## config.mk

```make
export PLATFORM = asap7
export DESIGN_NAME = div_scheduler_flat
export DESIGN_NICKNAME = d
export VERILOG_FILES = /design/src/rtl/div_scheduler_if.sv /design/src/rtl/div_scheduler.sv /design/src/flat_wrapper.sv
export SDC_FILE = /design/constraint.sdc
export NUM_CORES = 1
export LEC_CHECK = 0
export BUFFER_PORTS_ARGS = -buffer_cell BUFx3_ASAP7_75t_R
export CORE_ASPECT_RATIO = 0.9
export CORE_MARGIN = 1
export CORE_UTILIZATION = 57
export CORNER = BC
export DETAILED_ROUTE_END_ITERATION = 16
export PLACE_DENSITY = 0.84
export SLEW_MARGIN = 10
export SYNTH_ARGS = -nofsm -noshare
export SYNTH_HDL_FRONTEND = slang
export SYNTH_SLANG_ARGS = --single-unit
```

## constraint.sdc

```tcl
# times in ps, capacitances in fF
create_clock -name clk -period 449 [get_ports clk]
set_input_delay 112.25 -clock clk [delete_from_list [all_inputs] [get_ports clk]]
set_output_delay 112.25 -clock clk [all_outputs]
set_load 1 [all_outputs]
```

## src/rtl/div_scheduler_if.sv

```systemverilog
// Request/response/divider bundle for div_scheduler: two request ports, one response port,
// and the control/data link to an external unsigned iterative divider.
interface div_scheduler_if;
    logic        req0_valid;
    logic        req0_ready;
    logic [31:0] req0_a;
    logic [31:0] req0_b;
    logic        req0_signed;
    logic        req1_valid;
    logic        req1_ready;
    logic [31:0] req1_a;
    logic [31:0] req1_b;
    logic        req1_signed;
    logic        rsp_valid;
    logic        rsp_ready;
    logic        rsp_id;
    logic [31:0] rsp_q;
    logic [31:0] rsp_r;
    logic        rsp_dz;
    logic        rsp_to;
    logic [31:0] div_a;
    logic [31:0] div_b;
    logic        div_load;
    logic        div_ena;
    logic [31:0] div_q;
    logic [31:0] div_r;
    logic        div_dne;

    modport master (
        input  req0_valid, req0_a, req0_b, req0_signed,
        input  req1_valid, req1_a, req1_b, req1_signed,
        input  rsp_ready, div_q, div_r, div_dne,
        output req0_ready, req1_ready,
        output rsp_valid, rsp_id, rsp_q, rsp_r, rsp_dz, rsp_to,
        output div_a, div_b, div_load, div_ena
    );

    modport slave (
        output req0_valid, req0_a, req0_b, req0_signed,
        output req1_valid, req1_a, req1_b, req1_signed,
        output rsp_ready, div_q, div_r, div_dne,
        input  req0_ready, req1_ready,
        input  rsp_valid, rsp_id, rsp_q, rsp_r, rsp_dz, rsp_to,
        input  div_a, div_b, div_load, div_ena
    );
endinterface

```

## src/rtl/div_scheduler.sv

```systemverilog
// Two-port round-robin front end for an external unsigned iterative divider: handles sign
// fix-up, divide-by-zero short cut and a watchdog on the divider's done strobe.
module div_scheduler #(
    parameter int unsigned MAX_CYCLES = 40
) (
    input  logic            clk,
    input  logic            rst,
    div_scheduler_if.master io_bus
);
    localparam int unsigned CntW = (MAX_CYCLES > 1) ? $clog2(MAX_CYCLES) : 1;

    typedef enum logic [2:0] {StIdle, StLoad, StRun, StFix, StResp} state_e;

    state_e          r_state;
    logic            r_ptr;
    logic [CntW-1:0] r_cnt;
    logic            r_neg_q;
    logic            r_neg_r;
    logic [31:0]     r_q_mag;
    logic [31:0]     r_r_mag;
    logic            r_rsp_valid;
    logic            r_rsp_id;
    logic [31:0]     r_rsp_q;
    logic [31:0]     r_rsp_r;
    logic            r_rsp_dz;
    logic            r_rsp_to;
    logic [31:0]     r_div_a;
    logic [31:0]     r_div_b;
    logic            r_div_load;
    logic            r_div_ena;

    logic            w_grant;
    logic            w_idle;
    logic            w_ready0;
    logic            w_ready1;
    logic            w_accept;
    logic [31:0]     w_a;
    logic [31:0]     w_b;
    logic            w_sgn;
    logic [31:0]     w_abs_a;
    logic [31:0]     w_abs_b;

    // A lone requester wins outright; the pointer only breaks ties.
    always_comb begin
        w_grant = r_ptr;
        if (io_bus.req0_valid && !io_bus.req1_valid) begin
            w_grant = 1'b0;
        end else if (!io_bus.req0_valid && io_bus.req1_valid) begin
            w_grant = 1'b1;
        end
    end

    assign w_idle   = !rst && (r_state == StIdle);
    assign w_ready0 = w_idle && io_bus.req0_valid && !w_grant;
    assign w_ready1 = w_idle && io_bus.req1_valid && w_grant;
    assign w_accept = w_ready0 || w_ready1;

    assign w_a   = w_grant ? io_bus.req1_a : io_bus.req0_a;
    assign w_b   = w_grant ? io_bus.req1_b : io_bus.req0_b;
    assign w_sgn = w_grant ? io_bus.req1_signed : io_bus.req0_signed;

    // 0x80000000 negates to itself, which is the correct unsigned magnitude.
    assign w_abs_a = (w_sgn && w_a[31]) ? (~w_a + 32'd1) : w_a;
    assign w_abs_b = (w_sgn && w_b[31]) ? (~w_b + 32'd1) : w_b;

    always_ff @(posedge clk) begin
        if (rst) begin
            r_state     <= StIdle;
            r_ptr       <= 1'b0;
            r_cnt       <= '0;
            r_neg_q     <= 1'b0;
            r_neg_r     <= 1'b0;
            r_q_mag     <= '0;
            r_r_mag     <= '0;
            r_rsp_valid <= 1'b0;
            r_rsp_id    <= 1'b0;
            r_rsp_q     <= '0;
            r_rsp_r     <= '0;
            r_rsp_dz    <= 1'b0;
            r_rsp_to    <= 1'b0;
            r_div_a     <= '0;
            r_div_b     <= '0;
            r_div_load  <= 1'b0;
            r_div_ena   <= 1'b0;
        end else begin
            unique case (r_state)
                StIdle: begin
                    if (w_accept) begin
                        r_ptr    <= ~w_grant;
                        r_rsp_id <= w_grant;
                        r_rsp_dz <= 1'b0;
                        r_rsp_to <= 1'b0;
                        r_neg_q  <= w_sgn && (w_a[31] ^ w_b[31]);
                        r_neg_r  <= w_sgn && w_a[31];
                        if (w_b == '0) begin
                            r_rsp_q     <= '1;
                            r_rsp_r     <= w_a;
                            r_rsp_dz    <= 1'b1;
                            r_rsp_valid <= 1'b1;
                            r_state     <= StResp;
                        end else begin
                            r_div_a    <= w_abs_a;
                            r_div_b    <= w_abs_b;
                            r_div_load <= 1'b1;
                            r_div_ena  <= 1'b1;
                            r_state    <= StLoad;
                        end
                    end
                end
                StLoad: begin
                    r_div_load <= 1'b0;
                    r_cnt      <= '0;
                    r_state    <= StRun;
                end
                StRun: begin
                    if (io_bus.div_dne) begin
                        r_q_mag   <= io_bus.div_q;
                        r_r_mag   <= io_bus.div_r;
                        r_div_ena <= 1'b0;
                        r_state   <= StFix;
                    end else if (r_cnt == CntW'(MAX_CYCLES - 1)) begin
                        r_div_ena   <= 1'b0;
                        r_rsp_q     <= '0;
                        r_rsp_r     <= '0;
                        r_rsp_to    <= 1'b1;
                        r_rsp_valid <= 1'b1;
                        r_state     <= StResp;
                    end else begin
                        r_cnt <= r_cnt + CntW'(1);
                    end
                end
                StFix: begin
                    r_rsp_q     <= r_neg_q ? (~r_q_mag + 32'd1) : r_q_mag;
                    r_rsp_r     <= r_neg_r ? (~r_r_mag + 32'd1) : r_r_mag;
                    r_rsp_valid <= 1'b1;
                    r_state     <= StResp;
                end
                StResp: begin
                    if (io_bus.rsp_ready) begin
                        r_rsp_valid <= 1'b0;
                        r_state     <= StIdle;
                    end
                end
                default: r_state <= StIdle;
            endcase
        end
    end

    assign io_bus.req0_ready = w_ready0;
    assign io_bus.req1_ready = w_ready1;
    assign io_bus.rsp_valid  = r_rsp_valid;
    assign io_bus.rsp_id     = r_rsp_id;
    assign io_bus.rsp_q      = r_rsp_q;
    assign io_bus.rsp_r      = r_rsp_r;
    assign io_bus.rsp_dz     = r_rsp_dz;
    assign io_bus.rsp_to     = r_rsp_to;
    assign io_bus.div_a      = r_div_a;
    assign io_bus.div_b      = r_div_b;
    assign io_bus.div_load   = r_div_load;
    assign io_bus.div_ena    = r_div_ena;
endmodule

```

## src/flat_wrapper.sv

```systemverilog
// flat-port wrapper written by rule: the top's interface ports become plain ports
module div_scheduler_flat 
#(
    parameter int unsigned MAX_CYCLES = 40
)
  (clk, rst, io_bus_req0_valid, io_bus_req0_a, io_bus_req0_b, io_bus_req0_signed, io_bus_req1_valid, io_bus_req1_a, io_bus_req1_b, io_bus_req1_signed, io_bus_rsp_ready, io_bus_div_q, io_bus_div_r, io_bus_div_dne, io_bus_req0_ready, io_bus_req1_ready, io_bus_rsp_valid, io_bus_rsp_id, io_bus_rsp_q, io_bus_rsp_r, io_bus_rsp_dz, io_bus_rsp_to, io_bus_div_a, io_bus_div_b, io_bus_div_load, io_bus_div_ena);
  div_scheduler_if io_bus_i ();
  input  logic clk;
  input  logic rst;
  input wire logic [$bits(io_bus_i.req0_valid)-1:0] io_bus_req0_valid;
  input wire logic [$bits(io_bus_i.req0_a)-1:0] io_bus_req0_a;
  input wire logic [$bits(io_bus_i.req0_b)-1:0] io_bus_req0_b;
  input wire logic [$bits(io_bus_i.req0_signed)-1:0] io_bus_req0_signed;
  input wire logic [$bits(io_bus_i.req1_valid)-1:0] io_bus_req1_valid;
  input wire logic [$bits(io_bus_i.req1_a)-1:0] io_bus_req1_a;
  input wire logic [$bits(io_bus_i.req1_b)-1:0] io_bus_req1_b;
  input wire logic [$bits(io_bus_i.req1_signed)-1:0] io_bus_req1_signed;
  input wire logic [$bits(io_bus_i.rsp_ready)-1:0] io_bus_rsp_ready;
  input wire logic [$bits(io_bus_i.div_q)-1:0] io_bus_div_q;
  input wire logic [$bits(io_bus_i.div_r)-1:0] io_bus_div_r;
  input wire logic [$bits(io_bus_i.div_dne)-1:0] io_bus_div_dne;
  output wire logic [$bits(io_bus_i.req0_ready)-1:0] io_bus_req0_ready;
  output wire logic [$bits(io_bus_i.req1_ready)-1:0] io_bus_req1_ready;
  output wire logic [$bits(io_bus_i.rsp_valid)-1:0] io_bus_rsp_valid;
  output wire logic [$bits(io_bus_i.rsp_id)-1:0] io_bus_rsp_id;
  output wire logic [$bits(io_bus_i.rsp_q)-1:0] io_bus_rsp_q;
  output wire logic [$bits(io_bus_i.rsp_r)-1:0] io_bus_rsp_r;
  output wire logic [$bits(io_bus_i.rsp_dz)-1:0] io_bus_rsp_dz;
  output wire logic [$bits(io_bus_i.rsp_to)-1:0] io_bus_rsp_to;
  output wire logic [$bits(io_bus_i.div_a)-1:0] io_bus_div_a;
  output wire logic [$bits(io_bus_i.div_b)-1:0] io_bus_div_b;
  output wire logic [$bits(io_bus_i.div_load)-1:0] io_bus_div_load;
  output wire logic [$bits(io_bus_i.div_ena)-1:0] io_bus_div_ena;
  assign io_bus_i.req0_valid = io_bus_req0_valid;
  assign io_bus_i.req0_a = io_bus_req0_a;
  assign io_bus_i.req0_b = io_bus_req0_b;
  assign io_bus_i.req0_signed = io_bus_req0_signed;
  assign io_bus_i.req1_valid = io_bus_req1_valid;
  assign io_bus_i.req1_a = io_bus_req1_a;
  assign io_bus_i.req1_b = io_bus_req1_b;
  assign io_bus_i.req1_signed = io_bus_req1_signed;
  assign io_bus_i.rsp_ready = io_bus_rsp_ready;
  assign io_bus_i.div_q = io_bus_div_q;
  assign io_bus_i.div_r = io_bus_div_r;
  assign io_bus_i.div_dne = io_bus_div_dne;
  assign io_bus_req0_ready = io_bus_i.req0_ready;
  assign io_bus_req1_ready = io_bus_i.req1_ready;
  assign io_bus_rsp_valid = io_bus_i.rsp_valid;
  assign io_bus_rsp_id = io_bus_i.rsp_id;
  assign io_bus_rsp_q = io_bus_i.rsp_q;
  assign io_bus_rsp_r = io_bus_i.rsp_r;
  assign io_bus_rsp_dz = io_bus_i.rsp_dz;
  assign io_bus_rsp_to = io_bus_i.rsp_to;
  assign io_bus_div_a = io_bus_i.div_a;
  assign io_bus_div_b = io_bus_i.div_b;
  assign io_bus_div_load = io_bus_i.div_load;
  assign io_bus_div_ena = io_bus_i.div_ena;
  div_scheduler #(.MAX_CYCLES(MAX_CYCLES)) u_core (.clk(clk), .rst(rst), .io_bus(io_bus_i));
endmodule
```

# Yosys cells after proc, flatten, opt, wreduce, memory -nomap -nowiden
# Cells that the tools add are included.
# word_totals
register_bits	210
latchBits	0
ramBits	0
rom_bits	0
out_inout_bits	136
wordCells	115
mem_count	0
# op_classes
n_addsub	5
n_mul	0
div	0
n_lt_le_gt_ge	0
eq_ne	13
shift	0
n_mux	41
bitwise_logic	7
n_reduce_logical	32
# op_table
operator	count
2-to-1 mux 32 bit	12
case mux 32 bit (3 select lines)	2
adder 32 x 1 -> 32 bit (second input constant)	4
inverter 32 bit	4
logical NOT 32 bit	1
2-to-1 mux 3 bit	5
case mux 3 bit (5 select lines)	1
2-to-1 mux 1 bit	14
2-to-1 mux 6 bit	2
case mux 6 bit (2 select lines)	1
AND reduction 3 bit	4
logical AND 1 bit	10
inequality test 2 bit (second input constant)	5
AND reduction 4 bit	2
adder 6 x 1 -> 6 bit (second input constant)	1
equality test 3 x 2 -> 1 bit (second input constant)	2
equality test 6 bit (second input constant)	1
case mux 1 bit (2 select lines)	3
AND reduction 6 bit	1
nonzero test 2 bit	3
AND reduction 5 bit	1
logical NOT 1 bit	4
inequality test 2 x 1 -> 1 bit (second input constant)	2
case mux 1 bit (4 select lines)	1
10 further kinds	12

# Longest topological paths before layout
# Gate-level depths: netlist of the first run.
# logic_depth
word_depth	9
depth_mapped	13

# Worst setup path before layout of the first run
# No wires, ideal clock.
# synth_path
path_type	input port to flip-flop
from	input port io_bus_req0_valid
to	register u_core.r_div_a[31], in the netlist u_core.io_bus.div_a[31]
setup_time_ps	14.3
arrival_ps	379.9
required_ps	434.7
path_slack_ps	54.8
stages	12
path_cell_list	BUFx6f -> MAJx2 -> BUFx3 -> OA211x2 -> OR4x1 -> OR5x1 -> OR4x1 -> BUFx3 -> AND2x2 -> BUFx2 -> OR3x1 -> OAI21x1
# synth_between
elab_chain_cells	8
word_cells_on_any_way	20
cone_classes	1 x add/sub; 6 x mux; 2 x bitwise; 11 x reduce/logical
# synth_lines
item	line_no	rtl
start: declaration	flat_wrapper.sv:10	input wire logic [$bits(io_bus_i.req0_valid)-1:0] io_bus_req0_valid;
logical NOT 1 bit	div_scheduler.sv:48	end else if (!io_bus.req0_valid && io_bus.req1_valid) begin
logical AND 1 bit	div_scheduler.sv:48	
2-to-1 mux 1 bit	div_scheduler.sv:48	
2-to-1 mux 1 bit	div_scheduler.sv:46	if (io_bus.req0_valid && !io_bus.req1_valid) begin
2-to-1 mux 32 bit (tied with other cells)	div_scheduler.sv:58	assign w_a = w_grant ? io_bus.req1_a : io_bus.req0_a;
inverter 32 bit (tied with other cells)	div_scheduler.sv:63	assign w_abs_a = (w_sgn && w_a[31]) ? (~w_a + 32'd1) : w_a;
adder 32 x 1 -> 32 bit (tied with other cells)	div_scheduler.sv:63	
2-to-1 mux 32 bit / AND reduction 3 bit (equally long branches)	--	
end signal: assignment	div_scheduler.sv:102	r_div_a <= w_abs_a;
end: declaration	div_scheduler.sv:27	logic [31:0] r_div_a;
# Several ways; a longest one is shown, not always the timed one.
# A chain may end at the register's enable or synchronous reset.

# Worst setup path in the final report of the first run
# layout_path
from	input port io_bus_req1_valid
to	output port io_bus_req1_ready
# layout_between
elab_chain_cells	4
word_cells_on_any_way	7
cone_classes	2 x mux; 5 x reduce/logical
# layout_lines
item	line_no	rtl
start: declaration	flat_wrapper.sv:14	input wire logic [$bits(io_bus_i.req1_valid)-1:0] io_bus_req1_valid;
logical AND 1 bit / logical NOT 1 bit (equally long branches)	div_scheduler.sv:48, div_scheduler.sv:46	
2-to-1 mux 1 bit / logical AND 1 bit (equally long branches)	div_scheduler.sv:48, div_scheduler.sv:46	
2-to-1 mux 1 bit	div_scheduler.sv:46	
logical AND 1 bit *	div_scheduler.sv:55	assign w_ready1 = w_idle && io_bus.req1_valid && w_grant;
end: declaration	flat_wrapper.sv:23	output wire logic [$bits(io_bus_i.req1_ready)-1:0] io_bus_req1_ready;
# Mark *: on every way between the ends. The rest lies on a longest branch, timed or not.

==> impl_metrics.csv, run 1 <==
group,metric,value,unit
outcome,status,"completed",
sta,fin_crit_sh,0.8383,
drt,num_vias,16470,
setup_path,crit_slowest_cell,"OA211x2",
setup_path,crit_required,337,ps
die,coreArea,354.1,sq um
sta,drv_slew,0,
pwr,intPower,2.546,mW
sta,fin_skew,5.337,ps
drt,dr_wl_m3,2.502,mm
synthesis,yosysWarnings,1,
synthesis,synth_top_area_cell,"DFFHQNx1",
synthesis,synth_top_area_frac,0.3002,
final_layout,syn_to_final_growth,16.97,%
synthesis,synth.yosys.seq_area_share,0.3002,
clocking,clock-root-buffer,"BUFx4",
job,drv_cap,0,
worst_hold_path,hp-start,"u_core.io_bus.div_a[18]",
global_route,grt_pass1_vias,15240,
die,die_w,21.94,microns
drt,viasPerCell,7.897,
final_layout,antennaDiodeCount,0,
setup_path,cpMostUsedCell,"BUFx3",
worst_hold_path,holdPathStages,1,
pwr,ir_worst_vdd,4.642,mV
sta,clock.fmax,2657,MHz
setup_path,critPathLaunchType,"input port",
drt,wl_per_cell,2.431,microns
synthesis,synth_area_per_cell,0.1230,sq um
global_route,grt_overflow,0,
pwr,p_comb_frac,0.525,
place,io_buffers,335,
sta,relSlewSlack,0.3168,
clocking,cts_max_level,1,
synthesis,synth_seq_cells,210,
pwr,power.density,16460,nW/um^2
clocking,cts_buffers,25,
die,die_area,437.7,sq um
place,pre_cts_slack,13.80,ps
drt,dr.pass1.iters,4,
setup_path,r2r_cells,12,
die,io_pins,336,
clocking,clkSinkCount,210,
synthesis,synth_flop_cell,"DFFHQNx1",
setup_path,critical_path_buf_inv_count,4,
setup_path,crit_arrival,264,ps
global_route,grt_pass1_wl,7.711,mm
die,die_h,19.95,microns
global_route,grtUsageTotal,0.1356,
global_route,grt_max_degree,106,
drt,antenna_left,0,
drt,drc,0,
pwr,pwr-share-seq,0.327,
clocking,clock_latency,74,ps
setup_path,path_cells,"BUFx3, BUFx6f, BUFx3, OA211x2, BUFx3",
synthesis,ys_async_sr_fraction,0,
final_layout,multi_input_area,124.0,sq um
setup_path,critPathTopFamily,"buffers and inverters",
place,place.gp.congestion,0.5722,
clocking,path_clk_slew,12,ps
pwr,switching_share,0.3521,
synthesis,synthesis.area,204.0,sq um
place,dpl.hpwl,3.901,mm
die,initial_core_util,0.5761,
final_layout,mostFrequentLayoutCells,"BUFx3 (371), DFFHQNx1 (210), INVx1 (191), OA211x2 (185), NAND2x1 (115)",
synthesis,syn-num-nets,1859,
final_layout,final_common_cell,"BUFx3",
final_layout,register_area,61.24,sq um
setup_path,r2r_setup_slack,81,ps
sta,finalSetupTns,0,ps
drt,detailroute.wirelength.m4,561,microns
clocking,hold_buffers,0,
sta,hold_viol,0,
sta,rsz0062_at_grt,"false",
final_layout,final_nets,2137,
final_layout,fill_cells,1882,
clocking,post_cts.repair.setup_buffers,0,
pwr,power.static_leakage,161.8,nW
worst_hold_path,min_path_type,"reg -> reg",
drt,drt_iter0_drc,455,
sta,fin_ws,72.62,ps
die,num_rows,66,
drt,routed_wl,5.071,mm
sta,tightest_slew,218.6,ps
worst_hold_path,holdPathEnd,"u_core.io_bus.div_a[18]",
synthesis,synthTopCellsByArea,"DFFHQNx1 (30%), OA211x2 (11%), XNOR2x2 (6.8%)",
setup_path,worstReg2RegEnd,"u_core.io_bus.rsp_r[3]",
final_layout,final_util,0.6739,
clocking,clock_path_buffers,3,
setup_path,cp_max_fo,38,
synthesis,synthCells,1659,
sta,period_needed,376.4,ps
drt,wl_m2,1.734,mm
pwr,pwr-share-clk,0.148,
clocking,cts_resized,0,
setup_path,critPathMaxStageDelay,45,ps
synthesis,ys_types,35,
setup_path,criticalPathCategory,"in -> out",
pwr,p_sw,1.383,mW
setup_path,r2r_start,"u_core.r_ptr",
clocking,cts_tree,"built",
setup_path,cp-end-kind,"output pin",
sta,setup_violations,0,
final_layout,drive_gt1_frac,0.4754,
==> worst max-delay path by stage <==
stage | start | endpoint | slack (ps) | cells after the start
final | io_bus_req1_valid | io_bus_req1_ready | 73 | 5
after global routing | io_bus_req1_valid | io_bus_req1_ready | 70 | 5
after CTS | io_bus_req1_valid | io_bus_req1_ready | 76 | 5
after detailed placement | io_bus_req1_valid | u_core.io_bus.rsp_r[14] | 14 | 12
after global placement | io_bus_req1_valid | u_core.io_bus.rsp_r[14] | 17 | 12
after floorplan | io_bus_req0_valid | u_core.io_bus.div_a[31] | 55 | 12
==> state kept, by name (all words and copies together), names as in the netlist, 3 cells and up <==
| name | cells |
|---|---|
| u_core.r_state | 3 |
| u_core.io_bus.rsp_q | 32 |
| u_core.io_bus.rsp_r | 32 |
| u_core.r_cnt | 6 |
| u_core.r_r_mag | 32 |
| u_core.r_q_mag | 32 |
| u_core.io_bus.div_a | 32 |
| u_core.io_bus.div_b | 32 |
==> synth_stat cells (24+ instances only) <==
cell type	count
DFFHQNx1	210
INVx1	192
OA211x2	185
BUFx2	123
NAND2x1	116
OR3x1	111
AO21x1	88
XNOR2x2	86
AND3x1	82
AND2x2	65
OAI21x1	59
OA21x2	54
OR2x2	47
AOI211x1	41
OR4x1	35
XOR2x2	35
NOR2x1	24
==> metrics by stage <==
step	power (mW)	instance area, sq um	std cells	hold WS, ps
after floorplan	2.852	204.0	1659	34.41
after global placement	3.340	232.6	2042	35.42
after detailed placement	3.364	232.6	2042	35.53
after CTS	3.931	238.6	2086	35.83
after global routing	4.048	238.6	2086	37.03
final	3.929	238.6	2086	35.74
==> worst register-to-register path: cells and delay by family, from the launching register on <==
kind | cells | stage delay, ps
buffers and inverters | 4 | 96
AOI/OAI and AO/OA | 5 | 120
DFF | 1 | 38
adders and majority gates | 1 | 38
and+or+nand+nor | 2 | 71
==> power by group through the flow <==
stage               logic, mW  registers, mW  clock network, mW
finish                   2.06           1.29              0.580
global placement         2.03           1.31                  0
global route             2.14           1.30              0.609
detailed placement       2.06           1.31                  0
floorplan                1.59           1.26                  0
CTS                      2.06           1.28              0.584
==> layer usage <==
metal,GRT usage,part of all wire
M6,0.001579,0.0016
M4,0.04312,0.11
M2,0.2916,0.34
M5,0.03747,0.052
M3,0.2843,0.49
M7,0,0
==> cell families after synthesis <==
group	synth area share
buf+inv	0.09240
flops	0.3002
compound gates	0.2875
fa+ha+maj	0.001286
xor+xnor	0.09512
simple gates	0.2235
==> area by class of cell <==
class | count | area share
clock inverters | 2 | 0.0006109
flip-flops and latches | 210 | 0.2566
multi-input cells | 1118 | 0.5196
repair buffers | 388 | 0.1464
inverters | 194 | 0.03574
well taps | 132 | 0.01613
clock buffers | 42 | 0.02493
No activity file was read; power rests on OpenSTA's default activity.
==> run 2: changes to the inputs <==
Settings changed: ABC_AREA from default to 1, CORE_UTILIZATION 57 to 58, PLACE_DENSITY 0.84 to 0.83.
Clock period 449 ps to 362 ps, I/O delays scaled along.
==> run 2 against run 1 <==
  * Synthesized cell count rose by 27%
  * Sequential cell count did not move
  * Critical path type is now reg -> reg
  * Routed wire length rose by 18%
  * Final area rose by 20%
  * Combinational power rose by 100%
==> impl_metrics.csv, run 2 <==
group,metric,value,unit
final_layout,drive_gt1_frac,0.3187,
setup_path,r2r_start,"u_core.r_ptr",
clocking,clock_latency,63,ps
global_route,grt_pass1_wl,9.217,mm
pwr,p_sw,2.867,mW
pwr,pwr-share-clk,0.114,
final_layout,stdcell_count,2675,
sta,rsz0062_at_grt,"false",
place,post-place-cells,2654,
global_route,use_m3,0.2965,
setup_path,crit_arrival,383,ps
pwr,switching_share,0.4395,
pwr,power.density,22770,nW/um^2
worst_hold_path,hp-start,"u_core.io_bus.div_b[7]",
die,coreArea,403.1,sq um
place,dpl.hpwl,4.889,mm
clocking,cts_max_level,1,
setup_path,cp_max_fo,25,
place,place.gp.congestion,0.5932,
drt,dr_wl_m3,2.966,mm
synthesis,synthTopCellsByArea,"DFFHQNx1 (26%), NAND2x1 (17%), OAI21x1 (9.3%)",
global_route,grt_pass1_vias,17920,
clocking,hold_buffers,0,
final_layout,antennaDiodeCount,0,
synthesis,ys_async_sr_fraction,0,
synthesis,yosysMostFrequentCell,"NAND2x1",
synthesis,synth_area_per_cell,0.1131,sq um
worst_hold_path,holdPathStages,1,
global_route,globalRoutem4Util,0.03442,
drt,routed_wl,5.985,mm
sta,tightest_slew,162.8,ps
global_route,grt_overflow,0,
clocking,clock_path_buffers,3,
clocking,cts_resized,0,
drt,drt_iter0_drc,325,
global_route,grtUsageTotal,0.1419,
die,die_w,23.39,microns
synthesis,yosysWarnings,1,
final_layout,final_common_cell,"BUFx3",
setup_path,startpoint,"u_core.r_ptr",
job,drv_cap,0,
sta,drv_slew,0,
drt,wl_m2,2.071,mm
place,placed_cell_area,280.9,sq um
synthesis,synth.yosys.seq_area_share,0.2564,
die,die_h,21.25,microns
clocking,cts_buffers,13,
worst_hold_path,holdPathEnd,"u_core.io_bus.div_b[7]",
worst_hold_path,min_path_type,"reg -> reg",
drt,dr.pass1.iters,6,
setup_path,crit_required,416,ps
final_layout,syn_to_final_growth,19.95,%
setup_path,cp-end-kind,"flop",
synthesis,ys_types,31,
final_layout,fill_cells,2146,
setup_path,r2r_setup_slack,33,ps
pwr,p_comb_frac,0.636,
synthesis,synth_flop_cell,"DFFHQNx1",
global_route,grt_max_degree,82,
final_layout,final_util,0.7105,
global_route,use_m2,0.3194,
outcome,status,"completed",
sta,hold_viol,0,
synthesis,synth-compound-area-share,0.2904,
final_layout,mostFrequentLayoutCells,"BUFx3 (489), NAND2x1 (454), INVx1 (301), DFFHQNx1 (210), OAI21x1 (191)",
sta,fin_skew,5.645,ps
synthesis,synth_top_area_frac,0.2564,
final_layout,final_nets,2729,
synthesis,syn-num-nets,2312,
setup_path,worstReg2RegEnd,"u_core.io_bus.rsp_r[17]",
sta,relSlewSlack,0.4913,
sta,period_needed,329.2,ps
pwr,power.static_leakage,193.0,nW
sta,fin_crit_sh,0.9093,
clocking,path_clk_slew,13,ps
synthesis,synth_comb_area_leader,"simple AND/OR/NAND/NOR gates",
synthesis,synth_top_area_cell,"DFFHQNx1",
global_route,top_usage_layer,"M2",
pwr,total_power,6.523,mW
drt,antenna_left,0,
drt,detailroute.wirelength.m4,675,microns
clocking,clkSinkCount,210,
drt,num_vias,19210,
synthesis,synthCells,2112,
sta,whs,34.59,ps
synthesis,synthAdderAreaFrac,0,
drt,drc,0,
synthesis,synth-simple-area-share,0.2970,
sta,clock.fmax,3038,MHz
setup_path,r2r_cells,15,
synthesis,synth_xor_area_frac,0.05709,
final_layout,fin_area,286.4,sq um
synthesis,synthesis.area,238.8,sq um
clocking,clock-root-buffer,"BUFx8",
drt,wl_per_cell,2.237,microns
place,io_buffers,335,
die,die_area,497.0,sq um
setup_path,critPathLaunchType,"flop",
drt,viasPerCell,7.182,
pwr,intPower,3.656,mW
die,initial_core_util,0.5923,
synthesis,synth_common_cells,"NAND2x1 (455), INVx1 (303), DFFHQNx1 (210)",
synthesis,synth_seq_cells,210,
pwr,ir_worst_vdd,11.60,mV
die,num_rows,70,
clocking,cts_tree,"built",
sta,setup_violations,0,
clocking,post_cts.repair.setup_buffers,0,
setup_path,criticalPathCategory,"reg -> reg",
die,io_pins,336,
pwr,pwr-share-seq,0.249,
==> run 2: kinds of logic after synthesis <==
group           Yosys count
flops                   210
buf+inv                 429
compound gates          621
xor+xnor                 85
simple gates            767
==> run 2: metrics by stage <==
step / worst slack, ps / setup TNS (ps)
after CTS: 41.65 / 0
after global routing: 25.54 / 0
after global placement: -7.990 / -397.2
after detailed placement: -11.61 / -733.8
after floorplan: 3.259 / 0
final: 32.82 / 0
==> run 2: per-layer routing <==
layer,vias up,part of all wire
M4,243,0.11
M1,7542,-
M3,1255,0.50
M7,-,0
M5,0,0.045
M6,0,0
M2,10170,0.35
==> run 2: layout make-up <==
cell class,count,area (sq um),area share
clock buffers,19,5.263,0.01838
clock inverters,2,0.2479,0.0008654
inverters,308,13.59,0.04744
multi-input cells,1473,154.0,0.5376
flip-flops and latches,210,61.24,0.2138
well taps,140,4.082,0.01425
repair buffers,523,48.03,0.1677
==> run 2: power by group through the flow <==
stage	logic, mW	registers, mW	clock network [mW]
finish	4.15	1.63	0.745
global route	4.31	1.64	0.772
CTS	4.15	1.63	0.746
detailed placement	4.14	1.66	0
global placement	4.10	1.66	0
floorplan	3.15	1.63	0
==> run 2: worst max path at each step <==
stage	slack, ps	endpoint
final	33	u_core.io_bus.rsp_r[17]
after global routing	26	u_core.io_bus.rsp_r[14]
after CTS	42	u_core.io_bus.rsp_r[17]
after detailed placement	-12	u_core.io_bus.rsp_r[30]
after global placement	-8	u_core.io_bus.div_b[29]
after floorplan	3	u_core.io_bus.div_a[14]
==> run 2: worst max-delay path: stages, from the launching register on <==
cell and delay, ps:
DFFHQNx1 53, INVx2 11, AOI21x1 16, NOR2x2 19
BUFx6f 23, NAND2x1 14, NAND2x1 12, NAND2x1 15
NOR2x1 12, NAND2x1 15, NOR2x2 16, NAND2x1 18
AOI21x1 20, BUFx6f 29, NAND2x1 17, AOI21x1 9
==> run 3: changes to the inputs <==
Settings changed: ABC_AREA 1 to default, CORE_UTILIZATION 58 to 57, PLACE_DENSITY 0.83 to 0.84, SLEW_MARGIN 10 to 15.
==> run 3 against run 2 <==
  * Setup slack got worse by 11 ps
  * Routed wire length fell by 14%
  * Critical path depth decreased by 4
  * Sequential power shrank 2%
  * Power shrank 23%
  * Via count decreased by 13%
  * Die area decreased by 12%
  * Global-route usage decreased by 0.38 points
  * Maximum frequency fell by 3.2%
  * Combinational power decreased by 35%
==> impl_metrics.csv, run 3 (synthesis results as in run 1) <==
group,metric,value,unit
setup_path,path_cells,"INVx1, BUFx6f, AO211x2, OA211x2, OR4x1, OR5x1, OR4x1, AO21x2, BUFx3, BUFx3, AOI211x1",
clocking,cts_buffers,26,
final_layout,stdcell_count,2175,
pwr,power.static_leakage,170.8,nW
setup_path,critPathLaunchType,"flop",
drt,detailroute.wirelength.m4,545,microns
sta,whs,35.54,ps
sta,rsz0062_at_grt,"false",
final_layout,fill_cells,1843,
setup_path,crit_arrival,398,ps
clocking,clkSinkCount,210,
sta,setup_violations,0,
clocking,hold_buffers,0,
place,io_buffers,335,
global_route,grt_pass1_wl,7.828,mm
sta,fin_ws,21.78,ps
global_route,grtUsageTotal,0.1382,
die,die_w,21.94,microns
outcome,status,"completed",
drt,drt_iter0_drc,288,
clocking,post_cts.repair.setup_buffers,0,
drt,wl_per_cell,2.379,microns
final_layout,fin_area,247.5,sq um
pwr,p_comb_frac,0.538,
clocking,clock-root-buffer,"BUFx4",
place,place.gp.congestion,0.5805,
drt,antenna_left,0,
sta,drv_slew,0,
die,initial_core_util,0.5761,
pwr,intPower,3.246,mW
setup_path,critPathMaxStageDelay,46,ps
drt,wl_m2,1.753,mm
clocking,clock_latency,73,ps
final_layout,drive_gt1_frac,0.4983,
drt,viasPerCell,7.722,
die,die_h,19.95,microns
place,dpl.hpwl,4.036,mm
die,num_rows,66,
die,coreArea,354.1,sq um
sta,tightest_slew,274.1,ps
final_layout,final_nets,2228,
place,placed_cell_area,241.2,sq um
pwr,pwr-share-clk,0.144,
final_layout,mostFrequentLayoutCells,"BUFx3 (447), DFFHQNx1 (210), INVx1 (191), OA211x2 (185), NAND2x1 (115)",
final_layout,syn_to_final_growth,21.31,%
global_route,grt_max_degree,106,
clocking,cts_max_level,1,
sta,fin_crit_sh,0.9398,
die,die_area,437.7,sq um
sta,relSlewSlack,0.1434,
setup_path,cp_max_fo,15,
clocking,cts_tree,"built",
sta,clock.fmax,2939,MHz
setup_path,cp-end-kind,"flop",
job,drv_cap,0,
setup_path,criticalPathCategory,"reg -> reg",
setup_path,crit_required,420,ps
global_route,grt_overflow,0,
setup_path,crit_slowest_cell,"DFFHQNx1",
pwr,power.density,20180,nW/um^2
sta,period_needed,340.2,ps
clocking,cts_resized,0,
drt,num_vias,16800,
sta,hold_viol,0,
pwr,total_power,4.995,mW
pwr,ir_worst_vdd,6.350,mV
final_layout,antennaDiodeCount,0,
global_route,grt_pass1_vias,15480,
final_layout,final_common_cell,"BUFx3",
place,post-place-cells,2131,
drt,dr.pass1.iters,4,
pwr,switching_share,0.3500,
clocking,clock_path_buffers,3,
place,pre_cts_slack,-36.17,ps
sta,fin_skew,5.033,ps
drt,drc,0,
drt,routed_wl,5.174,mm
drt,dr_wl_m3,2.582,mm
worst_hold_path,min_path_type,"in -> reg",
die,io_pins,336,
clocking,path_clk_slew,13,ps
pwr,pwr-share-seq,0.317,
pwr,p_sw,1.748,mW
## run 3: cell count changes in the layout (fill, tap and decap cells not counted), moves of 43 or more
cell,before,now
NAND2x1,454,115
OA211x2,10,185
AOI21x1,174,16
NOR2x1,156,24
OAI21x1,191,59
INVx1,301,191
OR3x1,4,111
XNOR2x2,14,86
AND3x1,27,82
OA21x2,97,54
## run 3: path summary, 6_finish.rpt
| check | to | start | slack, ps | depth (start not counted) |
|---|---|---|---|---|
| setup / recovery | u_core.io_bus.rsp_q[9] | u_core.r_ptr | 22 | 11 |
| hold / removal | u_core.r_q_mag[1] | io_bus_div_q[1] | 36 | 2 |
| setup reg to reg | u_core.io_bus.rsp_q[9] | u_core.r_ptr | 22 | 11 |
| hold reg to reg | u_core.io_bus.div_a[18] | u_core.io_bus.div_a[18] | 36 | 1 |
## run 3: through the flow
step	utilization	setup TNS (ps)
after floorplan	-	-110.3
final	0.6989	0
after detailed placement	0.6810	-2797
after global placement	0.6810	-2389
after CTS	0.6980	0
after global routing	0.6989	0
## run 3: power by group through the flow
stage | logic [mW] | clock network, mW | registers (mW)
6_report | 2.69 | 0.720 | 1.59
5_1_grt | 2.79 | 0.753 | 1.60
4_1_cts | 2.69 | 0.722 | 1.59
3_5_place_dp | 2.68 | 0 | 1.61
3_3_place_gp | 2.65 | 0 | 1.61
2_1_floorplan | 1.98 | 0 | 1.57
## run 3: final cells by class
cell class              count  area (sq um)  area share
clock buffers              41         5.832     0.02356
clock inverters             2        0.1895   0.0007658
inverters                 194         8.529     0.03446
multi-input cells        1118         124.1      0.5013
flip-flops and latches    210         61.24      0.2474
well taps                 132         3.849     0.01555
repair buffers            478         43.80      0.1770
## run 3: critical path, delay by kind of cell, from the launching register on
kind                   cells  cell delay (ps)
AO/OA/AOI/OAI              4               84
buffers and inverters      4               84
flip-flops                 1               46
AND/OR/NAND/NOR            3              100
## run 3: per-layer routing
metal / global-route usage / vias up / part of all wire
M1: - / 6504 / -
M2: 0.2919 / 8808 / 0.34
M3: 0.2947 / 1198 / 0.50
M4: 0.04267 / 285 / 0.11
M5: 0.04011 / 0 / 0.057
M6: 0 / 0 / 0
M7: 0 / - / 0
